File: src/rtl/maxim_pipe.sv
// maxim_pipe: pipelined NCH-channel maximum finder with channel index and peak-hold tracking.
// Comparator tree is heap-ordered: node n has children 2n and 2n+1; leaves are the input channels.
module maxim_pipe #(
    parameter int WIDTH  = 4,
    parameter int NCH    = 4,
    parameter int SIGNED = 0,
    parameter int CNTW   = 8,
    localparam int IDXW  = (NCH > 1) ? $clog2(NCH) : 1,
    localparam int LAT   = $clog2(NCH)
) (
    input  logic                 clk,
    input  logic                 rst_n,
    input  logic                 in_valid,
    input  logic [NCH*WIDTH-1:0] in_data,
    input  logic                 peak_clr,
    output logic                 out_valid,
    output logic [WIDTH-1:0]     out_max,
    output logic [IDXW-1:0]      out_idx,
    output logic                 peak_valid,
    output logic [WIDTH-1:0]     peak_max,
    output logic [IDXW-1:0]      peak_idx,
    output logic [CNTW-1:0]      peak_cnt,
    output logic [CNTW-1:0]      peak_at
);
    function automatic logic gt(input logic [WIDTH-1:0] a, input logic [WIDTH-1:0] b);
        return (SIGNED != 0) ? ($signed(a) > $signed(b)) : (a > b);
    endfunction

    logic [WIDTH-1:0] nv [1:NCH-1];
    logic [IDXW-1:0]  ni [1:NCH-1];
    logic [LAT-1:0]   vr;
    logic [LAT:0]     vs;

    assign vs = {vr, in_valid};

    always_ff @(posedge clk or negedge rst_n)
        if (!rst_n) vr <= '0;
        else vr <= vs[LAT-1:0];

    for (genvar n = 1; n < NCH; n++) begin : g_node
        localparam int D = $clog2(n + 1) - 1;
        logic [WIDTH-1:0] a, b;
        logic [IDXW-1:0]  ia, ib;
        if (2 * n >= NCH) begin : g_leaf
            assign a  = in_data[(2*n-NCH)*WIDTH +: WIDTH];
            assign b  = in_data[(2*n+1-NCH)*WIDTH +: WIDTH];
            assign ia = IDXW'(2*n-NCH);
            assign ib = IDXW'(2*n+1-NCH);
        end else begin : g_int
            assign a  = nv[2*n];
            assign b  = nv[2*n+1];
            assign ia = ni[2*n];
            assign ib = ni[2*n+1];
        end
        // the right child must win strictly, so ties keep the lower channel
        always_ff @(posedge clk or negedge rst_n)
            if (!rst_n) begin
                nv[n] <= '0;
                ni[n] <= '0;
            end else if (vs[LAT-1-D]) begin
                nv[n] <= gt(b, a) ? b : a;
                ni[n] <= gt(b, a) ? ib : ia;
            end
    end

    assign out_valid = vr[LAT-1];
    assign out_max   = nv[1];
    assign out_idx   = ni[1];

    logic [CNTW-1:0] cnt_inc;
    logic            take;

    assign cnt_inc = (&peak_cnt) ? peak_cnt : peak_cnt + 1'b1;
    assign take    = out_valid && (!peak_valid || gt(out_max, peak_max));

    always_ff @(posedge clk or negedge rst_n)
        if (!rst_n) begin
            peak_valid <= 1'b0;
            peak_max   <= '0;
            peak_idx   <= '0;
            peak_cnt   <= '0;
            peak_at    <= '0;
        end else if (peak_clr) begin
            peak_valid <= out_valid;
            peak_max   <= out_valid ? out_max : '0;
            peak_idx   <= out_valid ? out_idx : '0;
            peak_cnt   <= CNTW'(out_valid);
            peak_at    <= '0;
        end else if (take) begin
            peak_valid <= 1'b1;
            peak_max   <= out_max;
            peak_idx   <= out_idx;
            peak_at    <= peak_cnt;
            peak_cnt   <= cnt_inc;
        end else if (out_valid) begin
            peak_cnt   <= cnt_inc;
        end
endmodule

File: config.mk
export PLATFORM = asap7
export DESIGN_NAME = maxim_pipe
export DESIGN_NICKNAME = d
export VERILOG_FILES = /design/src/rtl/maxim_pipe.sv
export SDC_FILE = /design/constraint.sdc
export NUM_CORES = 1
export LEC_CHECK = 0
export ABC_AREA = 0
export BUFFER_PORTS_ARGS = -buffer_cell BUFx2_ASAP7_75t_R
export CORE_ASPECT_RATIO = 1.5
export CORE_MARGIN = 1
export CORE_UTILIZATION = 40
export CORNER = BC
export DETAILED_ROUTE_END_ITERATION = 10
export GPL_ROUTABILITY_DRIVEN = 0
export GPL_TIMING_DRIVEN = 0
export PLACE_DENSITY = 0.74
export SLEW_MARGIN = 20
export SYNTH_ARGS = -nofsm -noshare
export SYNTH_HDL_FRONTEND = slang
export SYNTH_SLANG_ARGS = --single-unit
File: constraint.sdc
# times in ps, capacitances in fF
create_clock -name clk -period 240 [get_ports clk]
set_input_delay 36 -clock clk [delete_from_list [all_inputs] [get_ports clk]]
set_output_delay 36 -clock clk [all_outputs]
set_load 3 [all_outputs]
Word level (Yosys, flattened, before mapping)
Index checks and enable logic that the tools add are counted.
{ "word_totals": {"ff_bits": 43, "inputBits": 20, "wordCells": 43} }
{ "classes": {"addsub": 1, "n_reduce_logical": 6, "n_mux": 20, "n_lt_le_gt_ge": 4} }
{ "op_table": {"columns": ["cell", "n"], "rows": [
  ["$mux W8", 6],
  ["$mux W4", 6],
  ["$gt A4 B4 Y1", 4],
  ["$add A8 B1 Y8 const B", 1],
  ["$mux W2", 4],
  ["$reduce_and A8 Y1", 1],
  ["$mux W1", 4],
  ["$reduce_bool A3 Y1", 1],
  ["$reduce_bool A2 Y1", 1],
  ["$logic_and A1 B1 Y1", 1],
  ["$logic_not A1 Y1", 1],
  ["$logic_or A1 B1 Y1", 1]
]} }

Logic depth before layout (Yosys ltp)
Gate-level depths: netlist of the first run.
{ "depth": {"ltp_word": 5, "depth_mapped": 7, "depth_no_buf": 5} }

Worst setup path before layout of the first run
No wires, ideal clock.
{ "synth_path": {"path_type": "register to register", "startpoint": "reg nv (netlist bit out_max[3])", "endpoint": "reg peak_at[6]", "setup_ps": 15.9, "arrival_time_ps": 165.2, "path_buffers": 2, "setup_slack_ps": 58.9, "path_stages_with_launch": 8, "synth_period_minus_slack_ps": 181.1, "path_cell_list": "DFFASRHQNx1 INVx4 AO21x1 AO221x1 BUFx6f AO21x1 BUFx6f OAI22x1"} }
{ "synth_via": {"elab_chain_cells": 4} }
{ "synth_rtl": {"columns": ["element", "line", "rtl"], "rows": [
  ["start, declared", "29", "logic [WIDTH-1:0] nv [1:NCH-1];"],
  ["start signal, assigned by index", "61", "nv[n] <= gt(b, a) ? b : a;"],
  ["$gt A4 B4 Y1", "26", "return (SIGNED != 0) ? ($signed(a) > $signed(b)) : (a > b);"],
  ["$logic_or A1 B1 Y1", "74", "assign take = out_valid && (!peak_valid || gt(out_max, peak_max));"],
  ["$logic_and A1 B1 Y1", "74", null],
  ["$reduce_bool A2 Y1 (no line)", null, null],
  ["end signal, assigned", "93", "peak_at <= peak_cnt;"],
  ["end, declared", "23", "output logic [CNTW-1:0] peak_at"]
]} }
Every way passes these cells.
A chain may end at the register's enable or synchronous reset.

Final worst setup path of the first run
{ "layout_path": {"startpoint": "reg peak_cnt[1]", "endpoint": "reg peak_cnt[5]"} }
{ "layout_via": {"elab_chain_cells": 5} }
{ "layout_rtl": {"columns": ["element", "line", "rtl"], "rows": [
  ["start, declared", "22", "output logic [CNTW-1:0] peak_cnt,"],
  ["start signal, assigned", "87", "peak_cnt <= CNTW'(out_valid);"],
  ["start signal, assigned", "94", "peak_cnt <= cnt_inc;"],
  ["start signal, assigned", "96", "peak_cnt <= cnt_inc;"],
  ["$add A8 B1 Y8 / $reduce_and A8 Y1 (equally long branches)", "73", "assign cnt_inc = (&peak_cnt) ? peak_cnt : peak_cnt + 1'b1;"],
  ["$mux W8 *", "73", null],
  ["$mux W8", "95", "end else if (out_valid) begin"],
  ["$mux W8 *", "89", "end else if (take) begin"],
  ["$mux W8 *", "83", "end else if (peak_clr) begin"]
]} }
Mark *: on every way between the ends. The rest lies on a longest branch, timed or not. The select of a mux whose other input is x is not followed.

==> impl_results.md, run 1 <==
- Clock Latency Late Sink: between 40 and 50 ps
- Cells after DPL: 409
- Clock transition at the registers of the reported paths: ~17 ps
- DRC viols: 0
- Post-detail-place hpwl: 506 um
- Power density over the cells: approximately 15000 nW/um^2
- Finished Core Util: between 50 and 60%
- Vias/cell: 5.75
- Clock skew: 2.62 ps
- Slew HR: between 50 and 60%
- VDD IR max: 4.37 mV
- CP Launch Type: flip-flop
- Syn Area/Cell: between 0.15 and 0.2 sq um
- Vias in the first global route: 2415
- Place WS: 54.2 ps
- DRT M2 WL: 210 um
- Initial drt markers: 44
- Fmax: 5250 MHz
- Final period util: about 79%
- Crit path capture type: flip-flop
- Clock tree buffer depth: 2
- Min-delay worst type: input pin to flip-flop
- ANT cells: 0
- Final worst path period need: approximately 190 ps
- H-tree depth: 2
- Die Span Y: 13.6 um
- Setup CP Type: flip-flop to flip-flop
- Layout fillers: 451
- First-pass GRT wire length: roughly 1.1 mm
- Leakage power: just under 0.02 uW
- Post-synth ARST share: 100%
- Tot GR Track Use: 6.20%
- Unrepaired setup endpoints after global routing: no
- Vias post-DR: 2402
- Reg area: 15.9 sq um
- Total power: 651 uW
- Buffers on Ports: 49
- Die Area: 131 sq um
- Mapped Area: 35.6 sq um
- Routed wl M3: 354 um
- Multi-input logic area: 16.4 sq um
- CTS tree: done
- Synth warn: 1
- # IOs: 50
- Worst Path Max Fanout: 6
- Max-cap violation count: 0
- Post-synthesis sequential area ratio: 44.7%
- Routed WL: 628 um
- Post-route ant nets: 0
- DRT Pass-1 Iters: 4
- Die Wd: 9.70 um
- Area Growth Syn to Fin: 24.9%
- WL M4: 50 um
- Post-CTS setup buffer count: 0
- Final hold violations: 0
- CTS buffer count: 5
- PnR worst setup slack: 49.5 ps
- Slew @ Worst Pin: 137 ps
- CP Data Arrival Time: between 200 and 250 ps
- Status: completed
- Initial core utilization: 40.9%
- Distinct cells, synth: 36
- Setup Viol. Count Final: 0
- Worst endpoint required time: ~270 ps
- Core area: 87.0 sq um
- Layout cell share with drive strength beyond 1: 36.5%
- Row cnt: 42
- # resized after CTS: 0
- Global route overflow: 0
- Top_reg_cell synth: DFFASRHQNx1
- Slew Viols, Final: 0
- Final setup TNS: 0 ps
- Largest net degree at the start of global routing: 43
- Layout Cells excl Fill: 418
- Clock sinks: 42
- #FFs+latches synth: 42
- Clock root cell: BUFx4
- WL/cell: 1.50 um
- Nets: 353
- Syn Inst Count: 235
layout by cell type (no fill, tap or decap), types with 2 or more instances in the layout:
cell | synthesis | routed
AO211x2 | 6 | 6
OR4x1 | 4 | 4
OA31x2 | 6 | 6
AND3x1 | 7 | 7
OAI22x1 | 9 | 9
OR2x2 | 4 | 4
BUFx2 | 5 | 56
NOR2x1 | 7 | 7
AND2x2 | 4 | 4
INVx1 | 44 | 44
OR4x2 | 2 | 2
NOR3x1 | 4 | 4
TIEHIx1 | 1 | 42
DFFASRHQNx1 | 42 | 42
OA21x2 | 20 | 20
BUFx6f | 3 | 3
OAI21x1 | 5 | 5
AO22x1 | 6 | 6
AO21x1 | 10 | 10
OR3x1 | 8 | 8
AOI22x1 | 3 | 3
BUFx4 | 0 | 5
NAND2x1 | 12 | 12
OA221x2 | 2 | 2
INVx2 | 2 | 2
OA211x2 | 4 | 4
AOI21x1 | 5 | 5
synth_stat cells, types with 4 or more instances:
master / count / area share, %
OR2x2: 4 / 0.98
AO21x1: 10 / 2.5
AND3x1: 7 / 1.7
NAND2x1: 12 / 2.9
OAI22x1: 9 / 3.7
BUFx2: 5 / 1.0
OA211x2: 4 / 1.3
DFFASRHQNx1: 42 / 45
OR3x1: 8 / 2.0
AOI21x1: 5 / 1.6
AO211x2: 6 / 3.9
OA31x2: 6 / 3.7
OAI21x1: 5 / 1.6
OA21x2: 20 / 5.7
NOR3x1: 4 / 1.8
NOR2x1: 7 / 1.7
AO22x1: 6 / 2.2
AND2x2: 4 / 0.98
INVx1: 44 / 5.4
OR4x1: 4 / 1.1
routing by layer:
layer	GRT usage, %	share of wire (%)	up-vias
M7	0	0	-
M6	0	0	0
M5	1.73	2.1	0
M4	2.67	8.0	16
M3	14.9	56	105
M2	10.6	33	1327
M1	-	-	954
through the flow:
stage	cell area [sq um]	hold slack (ps)
final	44.5	8.41
after global routing	44.5	6.90
after CTS	44.5	7.79
after detailed placement	43.4	38.0
after global placement	43.4	37.5
after floorplan	37.4	19.1
worst paths after layout:
path / to / depth (start not counted) / startpoint / slack [ps]
hold reg to reg: g_node[1].ib[1] / 1 / g_node[1].ib[1] / 38
min in group asynchronous: g_node[1].a[0] / 1 / rst_n / 17
setup reg to reg: peak_cnt[5] / 5 / peak_cnt[1] / 50
hold / removal: vr[0] / 2 / in_valid / 8
setup / recovery: peak_cnt[5] / 5 / peak_cnt[1] / 50
max in group asynchronous: out_max[1] / 1 / rst_n / 193
critical path, cell delays in order, from the launching register on:
cell and delay (ps):
DFFASRHQNx1 59, OR4x2 42, NOR3x1 21, OR4x2 22, XNOR2x1 16, AND2x4 15
timing repair:
item                                    in CTS  in global routing
endpoints found under the setup margin       0                  0
hold buffers                                 1                  0
endpoints found under the hold margin        1                  0
registers in the layout, summed over array words and instances (netlist names):
signal,cells
peak_max,4
g_node.a,4
peak_idx,2
peak_cnt,8
g_node.ia,1
g_node.ib,2
peak_at,8
peak_valid,1
out_idx,2
vr,2
g_node.b,4
out_max,4
final cells by class:
type	instances	share of cell area, %
Buffer	9	2.39
Clock buffer	8	2.23
Inverter	48	4.95
Multi-Input combinational cell	135	36.8
Sequential cell	42	35.8
Tap cell	84	5.51
Tie cell	42	4.13
Timing Repair Buffer	50	8.20
kinds of logic after synthesis:
kind of cell / count (synthesis) / share of synthesized area [%]
AOI/OAI and AO/OA: 79 / 30.0
xor gates and xnor gates: 1 / 0.492
buffers and inverters: 57 / 9.18
DFF: 42 / 44.7
other: 1 / 0.123
and+or+nand+nor: 55 / 15.5
report_power, final:
part	total, uW	internal, uW	switching [uW]
registers	255	231	24.7
clock network	184	102	82.1
logic	211	95.6	116
No activity file was read; power rests on OpenSTA's default activity.
==> inputs of run 2 (changes only) <==
==> constraint.sdc (replaced) <==
# times in ps, capacitances in fF
create_clock -name clk -period 180 [get_ports clk]
set_input_delay 27 -clock clk [delete_from_list [all_inputs] [get_ports clk]]
set_output_delay 27 -clock clk [all_outputs]
set_load 3 [all_outputs]
==> run 2 against run 1 <==
- the run now ends with hold timing unresolved
- routed wire length up 1.1%
- critical path depth is 1 higher
- total power grew 37%
- clock power is 34% higher
- clock-buffer cell count is the same
- combinational power rose by 47%
- maximum frequency rose by 6.6%
- hold slack worse by 9.0 ps
- clock skew shrank 0.22 ps
- sequential share of layout area decreased by 1.3 points
- sequential power is 32% higher
- critical path type unchanged
- largest cell class unchanged
- largest power group unchanged
==> impl_results.md, run 2 (synthesized netlist as in run 1, its figures left out) <==
- Clock tree buffer depth: 2 (unchanged)
- Clock transition at the registers of the reported paths: 18 ps (was 17 ps)
- CP most frequent cell: OR4x2 (unchanged)
- Max-cap violation count: 0 (unchanged)
- Failing checks: hold timing
- Crit. Startpoint: peak_cnt[0] (was peak_cnt[1])
- Routed WL: 635 um (was 628 um)
- Most common cell after layout, fill and taps aside: BUFx2 (unchanged)
- Leakage power: 0.0214 uW (was 0.0194 uW)
- Buffers on Ports: 49 (unchanged)
- Min-delay worst type: input pin to asynchronous set/reset pin (was input pin to flip-flop)
- Slew HR: 52.2% (was 57.1%)
- CTS buffer count: 5 (unchanged)
- Die Span Y: 13.6 um (unchanged)
- Setup CP Type: flip-flop to flip-flop (unchanged)
- Row cnt: 42 (unchanged)
- Post-route ant nets: 0 (unchanged)
- Post-detail-place hpwl: 501 um (was 506 um)
- DRC viols: 0 (unchanged)
- Die Area: 131 sq um (unchanged)
- Largest net degree at the start of global routing: 43 (unchanged)
- Reg-to-reg startpoint: peak_cnt[0] (was peak_cnt[1])
- Total power: 894 uW (was 651 uW)
- Finished Core Util: 53.1% (was 51.1%)
- Final hold violations: 3 (was 0)
- Unrepaired setup endpoints after global routing: yes (was no)
- Final worst path period need: 179 ps (was 190 ps)
- Worst Path Max Fanout: 6 (unchanged)
- Slowest stage delay, CP: 44 ps (was 59 ps)
- CP Data Arrival Time: 208 ps (was 219 ps)
- CP Launch Type: flip-flop (unchanged)
- PnR worst setup slack: 1.26 ps (was 49.5 ps)
- Core area: 87.0 sq um (unchanged)
- Comb power frac: 34.8% (was 32.5%)
- Worst Reg-to-Reg Cells: 6 (was 5)
- Switching share of power: 33.9% (was 34.2%)
- Status: finished with violations (was completed)
- Clock sinks: 42 (unchanged)
- # IOs: 50 (unchanged)
- Clock power frac: 27.5% (was 28.3%)
- Seq pwr share: 37.7% (was 39.3%)
- Fmax: 5590 MHz (was 5250 MHz)
- Worst endpoint required time: 209 ps (was 269 ps)
- Slew Viols, Final: 0 (unchanged)
- Layout cell share with drive strength beyond 1: 39.9% (was 36.5%)
- Tot GR Track Use: 6.30% (was 6.20%)
- DRT Pass-1 Iters: 2 (was 4)
- Initial drt markers: 34 (was 44)
- Top flop regs: peak_at x8, peak_cnt x8 (unchanged)
- Commonest non-fill, non-tap cells in the layout: BUFx2 (57), INVx1 (44), DFFASRHQNx1 (42), TIEHIx1 (42), OA21x2 (20) (was BUFx2 (56), INVx1 (44), DFFASRHQNx1 (42), TIEHIx1 (42), OA21x2 (20))
- Vias post-DR: 2419 (was 2402)
- Initial core utilization: 40.9% (unchanged)
- ANT cells: 0 (unchanged)
- Clock root cell: BUFx4 (unchanged)
- Clock skew: 2.40 ps (was 2.62 ps)
- Crit path capture type: flip-flop (unchanged)
- First-pass GRT wire length: 1.08 mm (was 1.06 mm)
- Vias in the first global route: 2397 (was 2415)
- Setup Viol. Count Final: 0 (unchanged)
- Final period util: 99.3% (was 79.4%)
- Vias/cell: 5.56 (was 5.75)
- Critical Path Slowest Stage Cell: DFFASRHQNx1 (unchanged)
- WL/cell: 1.46 um (was 1.50 um)
- Internal power: 591 uW (was 428 uW)
- Worst path cell trace: BUFx6f -> OR4x2 -> NOR3x2 -> OR4x2 -> XNOR2x1 -> AND2x4 (was OR4x2 -> NOR3x1 -> OR4x2 -> XNOR2x1 -> AND2x4)
- Global route overflow: 0 (unchanged)
- CTS tree: done (unchanged)
- Place WS: -5.69 ps (was 54.2 ps)
- Clock Latency Late Sink: 42 ps (about the same)
- Final setup TNS: 0 ps (unchanged)
- Area Growth Syn to Fin: 29.8% (was 24.9%)
- H-tree depth: 2 (unchanged)
- Nets: 370 (was 353)
- Die Wd: 9.70 um (unchanged)
- Layout fillers: 434 (was 451)
- Psw: 303 uW (was 222 uW)
- VDD IR max: 6.23 mV (was 4.37 mV)
- Slew @ Worst Pin: 153 ps (was 137 ps)
- Power density over the cells: 19400 nW/um^2 (was 14600 nW/um^2)
- Hold_ws: -0.586 ps (was 8.41 ps)
run 2: path summary, 6_finish.rpt:
| check | slack, ps | end |
|---|---|---|
| min in group clk | 9 | g_node[1].a[0] |
| worst min-delay path | -0.6 | peak_cnt[0] |
| worst max register to register | 1 | peak_cnt[5] |
| worst min register to register | 38 | g_node[1].ib[1] |
| max in group asynchronous | 139 | g_node[1].b[2] |
| worst max-delay path | 1 | peak_cnt[5] |
run 2: layout make-up:
class | count | area [sq um] | share of cell area, %
repair buffers | 67 | 5.23 | 11.3
flip-flops and latches | 42 | 15.9 | 34.5
multi-input cells | 135 | 16.5 | 35.7
well taps | 84 | 2.45 | 5.30
inverters | 48 | 2.20 | 4.77
tie cells | 42 | 1.84 | 3.98
clock buffers | 8 | 0.991 | 2.15
plain buffers | 9 | 1.06 | 2.30
run 2: stage by stage:
stage | instance area, sq um | cells
global placement | 43.4 | 409
detailed placement | 43.4 | 409
CTS | 45.3 | 425
finish | 46.2 | 435
global route | 46.2 | 435
floorplan | 37.4 | 276
run 2: power groups by stage:
stage	Sequential (uW)	Combinational [uW]	Clock, uW
floorplan	344	219	0
global placement	347	281	0
detailed placement	348	283	0
CTS	338	298	249
global route	339	326	259
finish	337	311	246
run 2: metal layers:
| metal | vias to the layer above | GRT usage (%) | routed length (um) |
|---|---|---|---|
| M2 | 1303 | 11.7 | 216 |
| M4 | 19 | 2.49 | 52 |
| M3 | 109 | 14.6 | 354 |
| M6 | 0 | 0 | 0 |
| M7 | - | 0 | 0 |
| M5 | 0 | 1.70 | 12 |
| M1 | 988 | - | - |
run 2: timing repair:
item | CTS | global route
hold endpoints to repair | 1 | 0
gates resized for setup | 1 | 0
hold buffers | 2 | 0
setup buffers | 6 | 10
endpoints found under the setup margin | 16 | 12
pin swaps | 1 | 10
run 2: worst max-delay path: cells and delay by family (launching register included):
kind                   cells  cell delay [ps]
buffers and inverters      1               17
flip-flops                 1               44
XOR/XNOR                   1               16
AND/OR/NAND/NOR            4               86
==> inputs of run 3 (changes only) <==
--- a/config.mk
+++ b/config.mk
@@ -8,7 +8,7 @@
 export ABC_AREA = 0
 export BUFFER_PORTS_ARGS = -buffer_cell BUFx2_ASAP7_75t_R
 export CORE_ASPECT_RATIO = 1.5
-export CORE_MARGIN = 1
+export CORE_MARGIN = 3
 export CORE_UTILIZATION = 40
 export CORNER = BC
 export DETAILED_ROUTE_END_ITERATION = 10
==> run 3 against run 2 <==
- the flow finishes with violations (setup timing)
- maximum frequency down 1.1%
- clock power shrank 24%
- cell count is 0.69% lower
- combinational power grew 1%
- non-clock buffer count unchanged
- clock skew grew 0.36 ps
- die area is 83% higher
- hold slack improved by 6.6 ps
- sequential power hardly changed
==> impl_results.md, run 3 (synthesized netlist as in run 1, its figures left out) <==
- Status: finished with violations (unchanged)
- Failing checks: setup timing (was hold timing)
- Worst Reg-to-Reg Cells: 5 (was 6)
- Unrepaired setup endpoints after global routing: yes (unchanged)
- PnR worst setup slack: -0.774 ps (was 1.26 ps)
- Layout Cells excl Fill: 432 (was 435)
- Buffers on Ports: 49 (unchanged)
- Core area: 84.9 sq um (was 87.0 sq um)
- CP Launch Type: flip-flop (unchanged)
- Tot GR Track Use: 3.73% (was 6.30%)
- Power density over the cells: 18300 nW/um^2 (was 19400 nW/um^2)
- Clock root cell: BUFx4 (unchanged)
- H-tree depth: 2 (unchanged)
- Setup CP Type: flip-flop to flip-flop (unchanged)
- Clock sinks: 42 (unchanged)
- Commonest non-fill, non-tap cells in the layout: BUFx2 (58), INVx1 (44), DFFASRHQNx1 (42), TIEHIx1 (42), OA21x2 (20) (was BUFx2 (57), INVx1 (44), DFFASRHQNx1 (42), TIEHIx1 (42), OA21x2 (20))
- Clock tree buffer depth: 2 (unchanged)
- Clock skew: 2.76 ps (was 2.40 ps)
- Worst Path Max Fanout: 6 (unchanged)
- Die Span Y: 17.6 um (was 13.6 um)
- Slew @ Worst Pin: 140 ps (was 153 ps)
- Switching share of power: 36.0% (was 33.9%)
- Slew HR: 56.2% (was 52.2%)
- Vias post-DR: 2489 (was 2419)
- Seq pwr share: 40.3% (was 37.7%)
- CTS tree: done (unchanged)
- Post-detail-place hpwl: 605 um (was 501 um)
- Slowest stage delay, CP: 55 ps (was 44 ps)
- # IOs: 50 (unchanged)
- Most common cell after layout, fill and taps aside: BUFx2 (unchanged)
- Worst path cell trace: OR4x2 -> NOR3x2 -> OR4x2 -> XNOR2x1 -> AND2x4 (was BUFx6f -> OR4x2 -> NOR3x2 -> OR4x2 -> XNOR2x1 -> AND2x4)
- Psw: 302 uW (was 303 uW)
- Final period util: 100% (was 99.3%)
- VDD IR max: 5.30 mV (was 6.23 mV)
- Cells after DPL: 407 (was 409)
- Reg-to-reg startpoint: peak_cnt[2] (was peak_cnt[0])
- Setup Viol. Count Final: 1 (was 0)
- Global route overflow: 0 (unchanged)
- CTS buffer count: 5 (unchanged)
- DRC viols: 0 (unchanged)
- Clock power frac: 22.2% (was 27.5%)
- Comb power frac: 37.5% (was 34.8%)
- Clock transition at the registers of the reported paths: 17 ps (was 18 ps)
- Fmax: 5530 MHz (was 5590 MHz)
- Flop2flop setup slack: -0.8 ps (was 1 ps)
- First-pass GRT wire length: 1.17 mm (was 1.08 mm)
- Die Wd: 13.7 um (was 9.70 um)
- Largest net degree at the start of global routing: 43 (unchanged)
- CP most frequent cell: OR4x2 (unchanged)
- Place WS: -6.05 ps (was -5.69 ps)
- WL/cell: 1.76 um (was 1.46 um)
- Clock Latency Late Sink: 42 ps (about the same)
- Die Area: 240 sq um (was 131 sq um)
- Final std cell area, no fill: 45.9 sq um (was 46.2 sq um)
- Internal power: 538 uW (was 591 uW)
- Slew Viols, Final: 0 (unchanged)
- Area Growth Syn to Fin: 28.9% (was 29.8%)
- R2r endpoint: peak_cnt[5] (unchanged)
- Row cnt: 41 (was 42)
- Final hold violations: 0 (was 3)
- Total power: 840 uW (was 894 uW)
- Worst endpoint required time: 209 ps (about the same)
- Routed WL: 761 um (was 635 um)
- Reg area: 15.9 sq um (unchanged)
- ANT cells: 0 (unchanged)
- Vias in the first global route: 2404 (was 2397)
- Initial core utilization: 41.9% (was 40.9%)
- Nets: 370 (unchanged)
- Crit path capture type: flip-flop (unchanged)
- Layout cell share with drive strength beyond 1: 40.0% (was 39.9%)
- CP Data Arrival Time: 210 ps (was 208 ps)
- Final worst path period need: 181 ps (was 179 ps)
- Initial drt markers: 81 (was 34)
- DP Area: 43.3 sq um (was 43.4 sq um)
- Leakage power: 0.0212 uW (was 0.0214 uW)
- Multi-input logic area: 16.5 sq um (about the same)
- DRT Pass-1 Iters: 2 (unchanged)
- Max-cap violation count: 0 (unchanged)
- Min-delay worst type: input pin to asynchronous set/reset pin (unchanged)
- Top flop regs: peak_at x8, peak_cnt x8 (unchanged)
- Vias/cell: 5.76 (was 5.56)
- Layout fillers: 451 (was 434)
- Post-route ant nets: 0 (unchanged)
- Critical Path Slowest Stage Cell: DFFASRHQNx1 (unchanged)
run 3: layer usage:
layer  global-route usage [%]  vias up  wire, um
M7                          0        -         0
M6                          0        0         0
M5                      0.901        0        14
M4                       2.48       17       100
M3                       8.24      119       401
M2                       6.47     1367       245
M1                          -      986         -
run 3: how the worst max path moves through the flow:
stage                            from          end  slack [ps]  depth (start not counted)
after detailed placement   out_max[3]   peak_at[2]          -6                          7
after global placement    peak_cnt[1]  peak_cnt[5]          -5                          5
after global routing      peak_cnt[0]  peak_cnt[5]          -4                          6
after floorplan            out_max[3]   peak_at[6]          -1                          7
final                     peak_cnt[2]  peak_cnt[5]        -0.8                          5
after CTS                 peak_cnt[2]  peak_cnt[5]          -1                          5
run 3: through the flow:
step           TNS (ps)  hold WS (ps)  utilization [%]
3_5_place_dp      -48.0          34.1             51.1
6_report         -0.774          6.02             54.1
3_3_place_gp      -36.5          34.2             51.1
4_1_cts           -1.44          9.74             52.9
5_1_grt           -9.09          8.51             54.1
2_1_floorplan     -7.78          10.1                -
run 3: repair_timing:
action                                  in CTS  in global routing
hold buffers                                 2                  0
cloned                                       0                  1
hold endpoints to repair                     1                  0
pin swaps                                    1                  5
endpoints found under the setup margin      16                 16
setup buffers                                6                  9
resized for setup                            1                  1
run 3: power by group through the flow:
stage                     registers, uW  clock network (uW)  logic [uW]
after floorplan                     344                   0         219
after global placement              347                   0         284
after detailed placement            348                   0         287
after CTS                           339                 189         305
after global routing                341                 197         332
final                               339                 186         315
run 3: worst max-delay path, delay by kind of cell (launching register included):
family / cells / cell delay, ps
xor gates and xnor gates: 1 / 17
DFF: 1 / 55
and+or+nand+nor: 4 / 95
run 3: final cells by class:
class                   instances  area share, %
clock buffers                   7           1.43
plain buffers                   9           2.32
flip-flops and latches         42           34.7
tie cells                      42           4.00
repair buffers                 67           11.6
well taps                      82           5.21
inverters                      48           4.80
multi-input cells             135           36.0
